===== config.mk =====
export PLATFORM = ihp-sg13g2
export DESIGN_NAME = ht16d35a_spi_scheduler
export DESIGN_NICKNAME = d
export VERILOG_FILES = /design/src/rtl/ht16d35a_pkg.sv /design/src/rtl/ht16d35a_spi_scheduler_rr_arbiter.sv /design/src/rtl/ht16d35a_spi_scheduler.sv
export SDC_FILE = /design/constraint.sdc
export NUM_CORES = 1
export LEC_CHECK = 0
export ABC_AREA = 0
export ABC_CLOCK_PERIOD_IN_PS = 1600
export BUFFER_PORTS_ARGS = -buffer_cell sg13g2_buf_2
export CAP_MARGIN = 40
export CELL_PAD_IN_SITES_DETAIL_PLACEMENT = 1
export CELL_PAD_IN_SITES_GLOBAL_PLACEMENT = 2
export CORE_MARGIN = 17
export CORE_UTILIZATION = 28
export CTS_CLUSTER_SIZE = 5
export DETAILED_ROUTE_END_ITERATION = 12
export PLACE_DENSITY_LB_ADDON = 0.15
export SYNTH_ARGS = -nofsm -noshare
export SYNTH_HDL_FRONTEND = slang
export SYNTH_SLANG_ARGS = --single-unit
export TNS_END_PERCENT = 20

===== constraint.sdc =====
create_clock -name clk -period 1.6 [get_ports clk]
set_input_delay 0.16 -clock clk [delete_from_list [all_inputs] [get_ports clk]]
set_output_delay 0.16 -clock clk [all_outputs]
set_load 0.05 [all_outputs]

===== src/rtl/ht16d35a_pkg.sv =====
// Shared types and constants for the HT16D35A SPI scheduler.
//   ht16d35a_cmd_t : one SPI command (byte count + bytes, byte 0 sent first)
//   INIT_LEN/CMDS  : power-up list broadcast to every chip after reset
//   sched_state_t  : scheduler FSM states
package ht16d35a_pkg;

  localparam int CMD_BYTES = 8;
  localparam int CMD_CNT_W = 3;

  typedef struct packed {
    logic [CMD_CNT_W-1:0]      count;
    logic [CMD_BYTES-1:0][7:0] bytes;
  } ht16d35a_cmd_t;

  localparam int INIT_LEN   = 5;
  localparam int INIT_IDX_W = $clog2(INIT_LEN + 1);

  localparam ht16d35a_cmd_t INIT_CMDS [INIT_LEN] = '{
    '{count: 3'd1, bytes: 64'h0000_0000_0000_00CC},  // software reset
    '{count: 3'd2, bytes: 64'h0000_0000_0000_0135},  // system mode: oscillator on
    '{count: 3'd2, bytes: 64'h0000_0000_0000_0332},  // COM count
    '{count: 3'd2, bytes: 64'h0000_0000_0000_4037},  // global brightness
    '{count: 3'd2, bytes: 64'h0000_0000_0000_0335}   // display on
  };

  typedef enum logic [2:0] {
    S_SYNC,
    S_INIT,
    S_ARB,
    S_ISSUE,
    S_WAIT
  } sched_state_t;

endpackage


===== src/rtl/ht16d35a_spi_scheduler_rr_arbiter.sv =====
// Combinational round-robin priority search.
//   valid     : request vector
//   ptr       : last winner; search starts at ptr+1 mod N
//   found     : any valid bit set
//   grant_idx : index of first set bit in rotated order
module rr_arbiter #(
  parameter int N = 4,
  parameter int W = $clog2(N)
) (
  input  logic [N-1:0] valid,
  input  logic [W-1:0] ptr,
  output logic         found,
  output logic [W-1:0] grant_idx
);

  function automatic logic [W-1:0] rot(input logic [W-1:0] p, input int i);
    return W'((int'(p) + i) % N);
  endfunction

  // Walk from lowest priority to highest so the nearest requester overrides.
  always_comb begin
    found     = 1'b0;
    grant_idx = '0;
    for (int i = N; i >= 1; i--) begin
      if (valid[rot(ptr, i)]) begin
        found     = 1'b1;
        grant_idx = rot(ptr, i);
      end
    end
  end

endmodule


===== src/rtl/ht16d35a_spi_scheduler.sv =====
// Shares one HT16D35A SPI controller between NUM_REQ requesters.
// After reset it broadcasts the power-up command list, then grants whole
// transactions round-robin.
//   req_valid/cs/data/count : per-requester request, held until req_ack
//   req_ack / req_done      : one-cycle pulses, request latched / finished
//   init_done               : power-up list complete
//   spi_activate/cs/data/count, spi_busy : controller handshake
module ht16d35a_spi_scheduler
  import ht16d35a_pkg::*;
#(
  parameter int NUM_REQ      = 4,
  parameter int NUM_SELECTS  = 2,
  parameter int OUT_BYTES    = 8,
  parameter int OUT_BYTES_SZ = $clog2(OUT_BYTES),
  parameter int REQ_SZ       = $clog2(NUM_REQ)
) (
  input  logic                                         clk,
  input  logic                                         reset_n,
  input  logic [NUM_REQ-1:0]                           req_valid,
  input  logic [NUM_REQ-1:0][NUM_SELECTS-1:0]          req_cs,
  input  logic [NUM_REQ-1:0][OUT_BYTES-1:0][7:0]       req_data,
  input  logic [NUM_REQ-1:0][OUT_BYTES_SZ-1:0]         req_count,
  output logic [NUM_REQ-1:0]                           req_ack,
  output logic [NUM_REQ-1:0]                           req_done,
  output logic                                         init_done,
  output logic                                         spi_activate,
  output logic [NUM_SELECTS-1:0]                       spi_cs,
  output logic [OUT_BYTES-1:0][7:0]                    spi_data,
  output logic [OUT_BYTES_SZ-1:0]                      spi_count,
  input  logic                                         spi_busy
);

  sched_state_t                r_state, w_state_nxt;
  logic [INIT_IDX_W-1:0]       r_idx, w_idx_nxt;
  logic [REQ_SZ-1:0]           r_ptr, w_ptr_nxt;
  logic [REQ_SZ-1:0]           r_gnt, w_gnt_nxt;
  logic                        r_is_init, w_is_init_nxt;
  logic                        r_init_done, w_init_done_nxt;
  logic                        r_act, w_act_nxt;
  logic [NUM_SELECTS-1:0]      r_cs, w_cs_nxt;
  logic [OUT_BYTES-1:0][7:0]   r_data, w_data_nxt;
  logic [OUT_BYTES_SZ-1:0]     r_count, w_count_nxt;
  logic [NUM_REQ-1:0]          r_ack, w_ack_nxt;
  logic [NUM_REQ-1:0]          r_done, w_done_nxt;

  logic                        w_found;
  logic [REQ_SZ-1:0]           w_gidx;
  ht16d35a_cmd_t               w_cmd;

  rr_arbiter #(.N(NUM_REQ), .W(REQ_SZ)) u_arb (
    .valid     (req_valid),
    .ptr       (r_ptr),
    .found     (w_found),
    .grant_idx (w_gidx)
  );

  assign w_cmd = INIT_CMDS[r_idx];

  always_comb begin
    w_state_nxt     = r_state;
    w_idx_nxt       = r_idx;
    w_ptr_nxt       = r_ptr;
    w_gnt_nxt       = r_gnt;
    w_is_init_nxt   = r_is_init;
    w_init_done_nxt = r_init_done;
    w_act_nxt       = r_act;
    w_cs_nxt        = r_cs;
    w_data_nxt      = r_data;
    w_count_nxt     = r_count;
    w_ack_nxt       = '0;
    w_done_nxt      = '0;
    case (r_state)
      // Controller holds busy while it is itself in reset.
      S_SYNC: begin
        if (!spi_busy) begin
          if (INIT_LEN > 0) begin
            w_state_nxt = S_INIT;
          end else begin
            w_init_done_nxt = 1'b1;
            w_state_nxt     = S_ARB;
          end
        end
      end
      S_INIT: begin
        w_cs_nxt      = '1;
        w_count_nxt   = OUT_BYTES_SZ'(w_cmd.count);
        for (int b = 0; b < OUT_BYTES; b++) begin
          w_data_nxt[b] = (b < CMD_BYTES) ? w_cmd.bytes[b] : 8'h00;
        end
        w_is_init_nxt = 1'b1;
        w_act_nxt     = 1'b1;
        w_state_nxt   = S_ISSUE;
      end
      S_ARB: begin
        if (r_init_done && w_found) begin
          w_cs_nxt      = req_cs[w_gidx];
          w_data_nxt    = req_data[w_gidx];
          w_count_nxt   = req_count[w_gidx];
          w_ack_nxt     = NUM_REQ'(1) << w_gidx;
          w_gnt_nxt     = w_gidx;
          w_ptr_nxt     = w_gidx;
          w_is_init_nxt = 1'b0;
          w_act_nxt     = 1'b1;
          w_state_nxt   = S_ISSUE;
        end
      end
      // Controller samples activate only on its half-bit tick, so keep it
      // up until busy proves the transaction was accepted.
      S_ISSUE: begin
        if (spi_busy) begin
          w_act_nxt   = 1'b0;
          w_state_nxt = S_WAIT;
        end
      end
      S_WAIT: begin
        if (!spi_busy) begin
          if (r_is_init) begin
            w_idx_nxt = r_idx + 1'b1;
            if (r_idx == INIT_IDX_W'(INIT_LEN - 1)) begin
              w_init_done_nxt = 1'b1;
              w_state_nxt     = S_ARB;
            end else begin
              w_state_nxt = S_INIT;
            end
          end else begin
            w_done_nxt  = NUM_REQ'(1) << r_gnt;
            w_state_nxt = S_ARB;
          end
        end
      end
      default: w_state_nxt = S_SYNC;
    endcase
  end

  always_ff @(posedge clk or negedge reset_n) begin
    if (!reset_n) begin
      r_state     <= S_SYNC;
      r_idx       <= '0;
      r_ptr       <= REQ_SZ'(NUM_REQ - 1);
      r_gnt       <= '0;
      r_is_init   <= 1'b0;
      r_init_done <= 1'b0;
      r_act       <= 1'b0;
      r_cs        <= '0;
      r_data      <= '0;
      r_count     <= '0;
      r_ack       <= '0;
      r_done      <= '0;
    end else begin
      r_state     <= w_state_nxt;
      r_idx       <= w_idx_nxt;
      r_ptr       <= w_ptr_nxt;
      r_gnt       <= w_gnt_nxt;
      r_is_init   <= w_is_init_nxt;
      r_init_done <= w_init_done_nxt;
      r_act       <= w_act_nxt;
      r_cs        <= w_cs_nxt;
      r_data      <= w_data_nxt;
      r_count     <= w_count_nxt;
      r_ack       <= w_ack_nxt;
      r_done      <= w_done_nxt;
    end
  end

  assign req_ack      = r_ack;
  assign req_done     = r_done;
  assign init_done    = r_init_done;
  assign spi_activate = r_act;
  assign spi_cs       = r_cs;
  assign spi_data     = r_data;
  assign spi_count    = r_count;

endmodule


==> flow_summary.toml, run 1 <==
[worst_setup_path]
crit_fanout = 8
required_ns = 1.78
worstSetupPathType = "reg -> reg"
crit_path_end_kind = "register"
path_cells = "mux2_1 -> a22oi_1 -> o21ai_1 -> buf_4 -> buf_2 -> and2_1 -> a221oi_1 -> o21ai_1"
critPathMaxStageDelay_ns = 0.25
critPathTopFamily = "compound AO/OA/AOI/OAI gates"
worst_setup_path_start_kind = "register"
path_buf_inv = 2
cpMaxStageDelayCell = "dfrbpq_1"
cp_common_cell = "o21ai_1"
crit_arrival_ns = 1.64

[synthesis]
yosysUniqueCellTypes = 31
synth_area_per_cell_um2 = 17.3
ys_warn_count = 1
synth-compound-area-share_pct = 16.2
synth_top_area_share_pct = 42.6
synth_area_leader_cell = "dfrbpq_1"
synthMuxAreaShare_pct = 23.4
synth_commonest_cells = "131 x mux2_1, 90 x dfrbpq_1, 85 x o21ai_1"
synthTopCellsByArea = "dfrbpq_1 43%, mux2_1 23%, o21ai_1 7.5%, a22oi_1 6.0%, inv_1 3.6%"
yosys_most_used_dff = "dfrbpq_1"
syn_area_mm2 = 0.0103
synth_cells = 596
synth_xor_area_share_pct = 0.421
synth_most_common_cell = "mux2_1"
ys_seq_elements = 90
seq_area_frac_synth_pct = 42.6
syn_nets = 879
synth_comb_area_leader = "multiplexers"
yosys.area_share.simple_pct = 7.53

[final_layout]
fin_util_pct = 40.5
area.growth.synth_to_final_pct = 41.6
regArea_mm2 = 0.00441
multi_input_area_mm2 = 0.00491
final_nets = 1308
n_fill_cell = 2604
antenna_cells = 0
drive_gt1_share_pct = 40.8

[route]
drt_pass1_iterations = 6
vias = 5720
ant_nets = 0
routedWlPerCell_um = 33.1
detail_route.iter0.violations = 178
via_per_inst = 5.56
drt-total-wl_um = 34100
drc = 0

[sta]
maxSlewViolCount = 0
finalSetupViolations = 0
slew_headroom_pct = 88.2
period_share_pct = 91.7
tns_ns = 0
drv_fanout = 1
rsz0062_at_grt = "no"
finalHoldViolations = 0
period_needed_ns = 1.47
final.setup_skew_ns = 0.00761
maxClockFrequency_ghz = 0.681
worst_slew_pin_slew_ns = 0.295

[global_route]
grtUsageTotal_pct = 8.68
grt_pass1_wl_um = 49000
antenna_found_initial = 0
grt_pass1_vias = 6550
grt-ovfl-total = 0
grt_start_max_net_pins = 17

[pwr]
p_total_mw = 11.8
ir_drop_mv = 8.49
p_leak_nw = 1360
power_density_mw_per_mm2 = 804

[floorplan]
io_pins = 362
rows = 50
dieHeight_um = 226
die_x_um = 226
tap_cells = 0
initial_utilization_pct = 28.6
coreArea_mm2 = 0.0362
die_area_mm2 = 0.0512

[clocking]
ctsHtreeMaxLevel = 4
clk_latency_ns = 0.30
clk_pin_slew_ns = 0.03
cts_tree = "done"
cts.path.max_buffers = 2
cts_buffers = 17
cts_root_buf = "buf_8"
cts.hold.buffers_added = 0
cts.sinks = 90

[flow_run]
cap_viol_max_count = 0

[worst_hold_path]
hold_class = "in -> reg"

[placed_design]
place.detailed.hpwl_um = 29500
portBuffers = 361
gp_congestion = 0.604

[run_status]
status = "complete, but fails checks"
violations = "max-fanout violations"
-- worst reg2reg max path, delay by kind of cell (launching register included) --
kind                   cells  stage delay (ns)
buffers and inverters      2             0.26
AOI/OAI and AO/OA          4             0.48
muxes                      1             0.19
DFF                        1             0.25
and+or+nand+nor            1             0.16
-- path summary, 6_finish.rpt --
path	startpoint	endpoint	slack, ns	cells after the start
worst max-delay path	r_ptr[1]	spi_data[5]	0.13	8
worst min-delay path	spi_busy	r_state[2]	0.07	2
worst max register to register	r_ptr[1]	spi_data[5]	0.13	8
worst min register to register	r_gnt[1]	req_done[1]	0.28	1
max in group asynchronous	reset_n	spi_data[7]	1.00	3
min in group asynchronous	reset_n	spi_data[23]	0.10	1
-- report_power, final --
group | switching (mW) | internal [mW]
Combinational | 3.02 | 2.16
Sequential | 0.251 | 4.12
Clock | 0.711 | 1.51
-- per-layer routing --
layer	track usage [%]	wire length (um)	vias to the layer above
Metal2	21.1	18400	2661
Metal1	-	-	3037
Metal4	0	147	0
Metal5	0	0	-
Metal3	14.3	15500	22
-- layout by cell type, fill, tap and decap left out, drive strengths merged --
cell / n
a21o: 7
nand2: 22
xor2: 1
xnor2: 2
nand3: 2
nand4: 2
nor4: 6
or2: 2
dfrbpq: 90
a221oi: 7
nor2b: 12
mux2: 131
nor2: 18
inv: 74
and2: 5
mux4: 1
a21oi: 10
buf: 476
nand3b: 1
or3: 1
nor3: 8
nand2b: 9
a22oi: 57
o21ai: 85
-- kinds of logic (layout without fill, tap and decap cells) --
family	count (synthesis)	after routing
AO/OA/AOI/OAI	166	166
XOR/XNOR	3	3
buffers and inverters	117	550
flip-flops	90	90
AND/OR/NAND/NOR	88	88
multiplexers	132	132
-- final cells by class --
class / instances / area share (%)
Clock buffer: 17 / 5.12
Clock inverter: 6 / 0.223
Inverter: 68 / 2.53
Multi-Input combinational cell: 389 / 33.5
Sequential cell: 90 / 30.1
Timing Repair Buffer: 459 / 28.5
-- state kept, by name, summed over array words and instances, names as in the netlist --
register      cells
spi_activate      1
req_done          4
req_ack           4
r_state           3
spi_count         3
spi_data         64
init_done         1
r_gnt             2
r_idx             3
spi_cs            2
r_is_init         1
r_ptr             2
-- through the flow --
| stage | cell area [um^2] | hold WS [ns] | std cells | setup slack (ns) |
|---|---|---|---|---|
| floorplan | 10300 | 0.249 | 596 | 0.412 |
| global placement | 13900 | 0.264 | 1005 | 0.0910 |
| detailed placement | 13900 | 0.267 | 1005 | 0.0540 |
| CTS | 14600 | 0.0450 | 1028 | 0.0262 |
| global route | 14600 | 0.0507 | 1029 | 0.00884 |
| finish | 14600 | 0.0658 | 1029 | 0.132 |
-- what timing repair did --
action	CTS	global route
setup buffers	0	1
endpoints found under the setup margin	0	17
gates resized for setup	0	0
No activity file was read; power rests on OpenSTA's default activity.
==> run 2, diff against run 1 <==
--- a/config.mk
+++ b/config.mk
@@ -9,10 +9,10 @@
 export ABC_CLOCK_PERIOD_IN_PS = 1600
 export BUFFER_PORTS_ARGS = -buffer_cell sg13g2_buf_2
 export CAP_MARGIN = 40
-export CELL_PAD_IN_SITES_DETAIL_PLACEMENT = 1
-export CELL_PAD_IN_SITES_GLOBAL_PLACEMENT = 2
+export CELL_PAD_IN_SITES_DETAIL_PLACEMENT = 0
+export CELL_PAD_IN_SITES_GLOBAL_PLACEMENT = 1
 export CORE_MARGIN = 17
-export CORE_UTILIZATION = 28
+export CORE_UTILIZATION = 35
 export CTS_CLUSTER_SIZE = 5
 export DETAILED_ROUTE_END_ITERATION = 12
 export PLACE_DENSITY_LB_ADDON = 0.15
==> run 2 against run 1 <==
Against the previous run: via count increased by 0.61%; first-iteration DRC count increased by 52%; clock skew increased by 0.0024 ns; hold slack got worse by 0.021 ns; clock power about the same; final cell count decreased by 0.87%; the run still ends with max-fanout violations unresolved; fmax increased by 0.88%; combinational power decreased by 1%; critical endpoint is now spi_data[17]; largest power group unchanged; critical path type unchanged; flip-flop and latch count unchanged; register-to-register slack about the same; routed wire length decreased by 7.2%.
==> flow_summary.toml, run 2 (synthesis results as in run 1) <==
[pwr]
p_switching_mw = 3.93
power.share.clock_pct = 18.8
power.combinational.fraction_pct = 43.6
netSwitchingFraction_pct = 33.6
power.internal_mw = 7.78
power_density_mw_per_mm2 = 802
seqPwrFrac_pct = 37.5
p_leak_nw = 968
ir_drop_mv = 7.81

[placed_design]
place.detailed.hpwl_um = 27000
gp_congestion = 0.615
portBuffers = 361
dpl-instance-area_mm2 = 0.0138
placedCellCount = 997

[final_layout]
antenna_cells = 0
drive_gt1_share_pct = 41.7
area.growth.synth_to_final_pct = 41.2
n_fill_cell = 1694
final_common_cell = "buf_2"
fin_util_pct = 51.2
final-instance-count-excl-fill = 1020
largest_reg_flops = 64
final_nets = 1299
layout_common_cells = "383 x buf_2, 131 x mux2_1, 89 x dfrbpq_1"
design_area_mm2 = 0.0146

[sta]
maxClockFrequency_ghz = 0.687
slew_headroom_pct = 88.0
final.setup_skew_ns = 0.0101
finalSetupViolations = 0
maxSlewViolCount = 0
tns_ns = 0
drv_fanout = 1
finalHoldViolations = 0
worst_slew_pin_slew_ns = 0.301
period_needed_ns = 1.46
period_share_pct = 90.9
rsz0062_at_grt = "no"

[route]
vias = 5755
drt_pass1_iterations = 4
drc = 0
detail_route.iter0.violations = 270
routedWlPerCell_um = 31.0
ant_nets = 0
drt-total-wl_um = 31600
via_per_inst = 5.64

[clocking]
clk_pin_slew_ns = 0.03
cts.sinks = 90
cts_buffers = 17
postCtsSetupRepairBufs = 0
ctsResizeCount = 0
ctsHtreeMaxLevel = 4
cts_root_buf = "buf_8"
clk_latency_ns = 0.30
cts.path.max_buffers = 2
cts_tree = "done"
cts.hold.buffers_added = 0

[floorplan]
coreArea_mm2 = 0.0285
initial_utilization_pct = 36.3
dieHeight_um = 206
tap_cells = 0
die_x_um = 206
io_pins = 362
rows = 44
die_area_mm2 = 0.0424

[run_status]
violations = "max-fanout violations"
status = "complete, but fails checks"

[flow_run]
cap_viol_max_count = 0

[worst_hold_path]
hold_class = "in -> reg"

[worst_setup_path]
crit_path_end_kind = "register"
required_ns = 1.78
worstSetupPathType = "reg -> reg"
worst_setup_path_start_kind = "register"
crit_arrival_ns = 1.63
crit_fanout = 8

[global_route]
grt_start_max_net_pins = 17
antenna_found_initial = 0
grt_pass1_wl_um = 45100
grt-ovfl-total = 0
grt_pass1_vias = 6225
grtUsageTotal_pct = 9.66
-- run 2: path summary, 6_finish.rpt --
kind,start,end,slack (ns),cells past startpoint
hold / removal,spi_busy,r_state[2],0.04,2
setup reg to reg,r_ptr[1],spi_data[17],0.14,9
hold reg to reg,r_gnt[0],req_done[0],0.28,1
setup / recovery,r_ptr[1],spi_data[17],0.14,9
max in group asynchronous,reset_n,spi_data[4],0.97,3
min in group asynchronous,reset_n,spi_data[31],0.11,1
-- run 2: power by group through the flow --
stage	Sequential, mW	Clock (mW)	Combinational, mW
after floorplan	5.29	0	2.76
after global placement	4.40	0	5.06
after detailed placement	4.42	0	5.11
after CTS	4.40	2.24	5.11
after global routing	4.46	2.33	5.51
final	4.39	2.21	5.11
-- run 2: critical path: stages, from the launching register on --
cell      delay (ns)
dfrbpq_2        0.22
nand2b_1        0.09
a21oi_1         0.06
o21ai_1         0.16
buf_4           0.17
buf_4           0.12
buf_2           0.15
mux2_1          0.20
a22oi_1         0.09
o21ai_1         0.05
-- run 2: routing by layer --
metal	part of all wire, %	routed length, um	track usage [%]	vias to the layer above
Metal5	0	0	0	-
Metal4	1.7	525	0	0
Metal3	46	14500	16.0	91
Metal2	52	16600	23.4	2638
Metal1	-	-	-	3026
-- run 2: final cells by class --
| class | instances | area, um^2 | share of cell area, % |
|---|---|---|---|
| clock inverter | 6 | 32.7 | 0.224 |
| timing repair buffer | 450 | 4130 | 28.3 |
| inverter | 68 | 370 | 2.53 |
| sequential | 90 | 4410 | 30.2 |
| multi-input combinational | 389 | 4910 | 33.6 |
| clock buffer | 17 | 749 | 5.13 |
-- run 2: metrics by stage --
stage               setup WS [ns]  hold slack (ns)  power, mW
finish                      0.145           0.0445       11.7
global route              0.00427           0.0139       12.3
CTS                        0.0555           0.0239       11.8
detailed placement         0.0585            0.272       9.53
global placement           0.0831            0.260       9.45
floorplan                   0.412            0.249       8.05
==> run 3, diff against run 2 <==
--- a/config.mk
+++ b/config.mk
@@ -12,11 +12,12 @@
 export CELL_PAD_IN_SITES_DETAIL_PLACEMENT = 0
 export CELL_PAD_IN_SITES_GLOBAL_PLACEMENT = 1
 export CORE_MARGIN = 17
-export CORE_UTILIZATION = 35
+export CORE_UTILIZATION = 36
 export CTS_CLUSTER_SIZE = 5
 export DETAILED_ROUTE_END_ITERATION = 12
 export PLACE_DENSITY_LB_ADDON = 0.15
 export SYNTH_ARGS = -nofsm -noshare
 export SYNTH_HDL_FRONTEND = slang
+export SYNTH_HIERARCHICAL = 1
 export SYNTH_SLANG_ARGS = --single-unit
 export TNS_END_PERCENT = 20
==> run 3 against run 2 <==
Against the previous run: the flow still finishes with violations (max-fanout violations); routed wire length down 4.0%; flip-flop and latch count stayed put; core utilization grew 1.5 points; critical path depth stayed put; via count down 8.7%; setup slack got worse by 0.040 ns; non-clock buffer count shrank 11; clock skew shrank 0.0063 ns; sequential share of layout area rose by 0.59 points; sequential power barely moved; highest routed layer unchanged.
==> flow_summary.toml, run 3 <==
[floorplan]
io_pins = 362
rows = 43
coreArea_mm2 = 0.0272
initial_utilization_pct = 37.3
die_x_um = 202
tap_cells = 0
dieHeight_um = 202
die_area_mm2 = 0.0407

[synthesis]
synth_commonest_cells = "90 x dfrbpq_1, 87 x o21ai_1, 69 x mux4_1"
ys_warn_count = 4
yosys_most_used_dff = "dfrbpq_1"
synth_cells = 505
ys_seq_elements = 90
synth_area_per_cell_um2 = 20.1
synthTopCellsByArea = "dfrbpq_1 44%, mux4_1 26%, o21ai_1 7.8%, nand2_1 4.4%, inv_1 3.7%"
syn_nets = 788
synth_most_common_cell = "dfrbpq_1"
synth_top_area_share_pct = 43.5
syn_area_mm2 = 0.0101
synth_area_leader_cell = "dfrbpq_1"
yosysUniqueCellTypes = 36
seq_area_frac_synth_pct = 43.5

[worst_hold_path]
hold_depth = 2
hold_class = "in -> reg"
hold_end = "r_state[2]"
min_from = "spi_busy"

[sta]
finalSetupViolations = 0
period_share_pct = 93.4
slew_headroom_pct = 88.0
final.setup_skew_ns = 0.00380
maxSlewViolCount = 0
tns_ns = 0
maxClockFrequency_ghz = 0.669
drv_fanout = 1
finalHoldViolations = 0
rsz0062_at_grt = "yes"
hold-worst-slack_ns = 0.0682
worst_slew_pin_slew_ns = 0.301
period_needed_ns = 1.50

[global_route]
antenna_found_initial = 0
grt_start_max_net_pins = 17
grt_pass1_wl_um = 44300
grtUsageTotal_pct = 9.73
grt_pass1_vias = 5841
grt-ovfl-total = 0

[worst_setup_path]
crit_path_end_kind = "register"
crit_arrival_ns = 1.67
required_ns = 1.77
regToRegStartpoint = "r_ptr[1]"
worst_setup_path_start_kind = "register"
r2r_slack_ns = 0.10
worstSetupPathType = "reg -> reg"
reg2reg_depth = 9
reg2reg_to = "spi_data[8]"
crit_fanout = 5

[final_layout]
multi_input_area_mm2 = 0.00476
drive_gt1_share_pct = 44.6
fin_util_pct = 52.7
regArea_mm2 = 0.00441
layout_common_cells = "372 x buf_2, 90 x dfrbpq_1, 87 x o21ai_1"
final_nets = 1201
largest_reg_flops = 64
n_fill_cell = 1546
design_area_mm2 = 0.0143
antenna_cells = 0
area.growth.synth_to_final_pct = 41.3
final_common_cell = "buf_2"

[flow_run]
cap_viol_max_count = 0

[pwr]
ir_drop_mv = 8.58
p_leak_nw = 904
power_density_mw_per_mm2 = 861

[clocking]
cts_buffers = 17
clk_pin_slew_ns = 0.03
clk_latency_ns = 0.29
cts.path.max_buffers = 2
cts_tree = "done"
cts_root_buf = "buf_8"
cts.sinks = 90
ctsHtreeMaxLevel = 4
cts.hold.buffers_added = 0

[route]
detail_route.iter0.violations = 199
routedWlPerCell_um = 32.9
drt_pass1_iterations = 4
drc = 0
via_per_inst = 5.70
vias = 5256
drt-total-wl_um = 30300
ant_nets = 0

[placed_design]
dpl-instance-area_mm2 = 0.0135
place.detailed.hpwl_um = 26300
portBuffers = 361
gp_congestion = 0.653

[run_status]
violations = "max-fanout violations"
status = "complete, but fails checks"
run 3: cell count changes after synthesis, sizes merged, moves of 40 or more:
cell   change
a22oi     -55
mux2     -124
nand2     +40
mux4      +68
run 3: routing by layer:
metal | up-vias | routed length (um) | share of wire, % | track usage [%]
Metal5 | - | 0 | 0 | 0
Metal3 | 73 | 13400 | 44 | 15.4
Metal4 | 0 | 459 | 1.5 | 0.130
Metal1 | 2760 | - | - | -
Metal2 | 2423 | 16500 | 54 | 24.4
run 3: cell type report:
| cell class | instances | share of cell area [%] |
|---|---|---|
| Clock inverter | 6 | 0.228 |
| Inverter | 68 | 2.59 |
| Timing Repair Buffer | 439 | 27.9 |
| Clock buffer | 17 | 5.23 |
| Multi-Input combinational cell | 302 | 33.3 |
| Sequential cell | 90 | 30.8 |
run 3: cells by family (layout without fill, tap and decap cells):
logic type	Yosys count	in the layout	share of synthesized area (%)
mux	76	76	27.2
compound gates	108	108	9.90
xor+xnor	4	4	0.573
flops	90	90	43.5
simple gates	114	114	9.33
buf+inv	113	530	9.44
run 3: worst max-delay path, cell delays in order, from the launching register on:
cell and delay [ns]:
dfrbpq_1 0.18, inv_1 0.09, a21oi_1 0.10, a21oi_1 0.05, a21oi_1 0.17, buf_1 0.21, mux4_1 0.30, nor3_1 0.10
a21oi_1 0.06, mux2_1 0.12
run 3: report_power, final:
| group | internal [mW] | switching (mW) | total (mW) |
|---|---|---|---|
| Combinational | 2.64 | 3.09 | 5.73 |
| Sequential | 4.13 | 0.277 | 4.40 |
| Clock | 1.51 | 0.691 | 2.20 |
run 3: worst max path at each step:
stage	startpoint	slack [ns]	depth (start not counted)	endpoint
floorplan	r_ptr[1]	0.33	10	spi_data[10]
global placement	req_valid[3]	0.14	9	spi_data[8]
detailed placement	req_valid[3]	0.12	9	spi_data[8]
CTS	r_ptr[1]	0.1	9	spi_cs[0]
global route	r_ptr[1]	-0.01	10	spi_data[42]
finish	r_ptr[1]	0.10	9	spi_data[8]
run 3: per-stage QoR:
step	worst slack [ns]	instances	power, mW
finish	0.105	922	12.3
global route	-0.00973	922	13.0
global placement	0.142	897	10.1
CTS	0.0961	920	12.4
detailed placement	0.119	897	10.2
floorplan	0.334	505	8.81
run 3: timing repair:
action | 4_1_cts | 5_1_grt
endpoints found under the setup margin | 0 | 13
setup buffers | 0 | 2
hold endpoints to repair | 0 | 0
resized for setup | 0 | 3
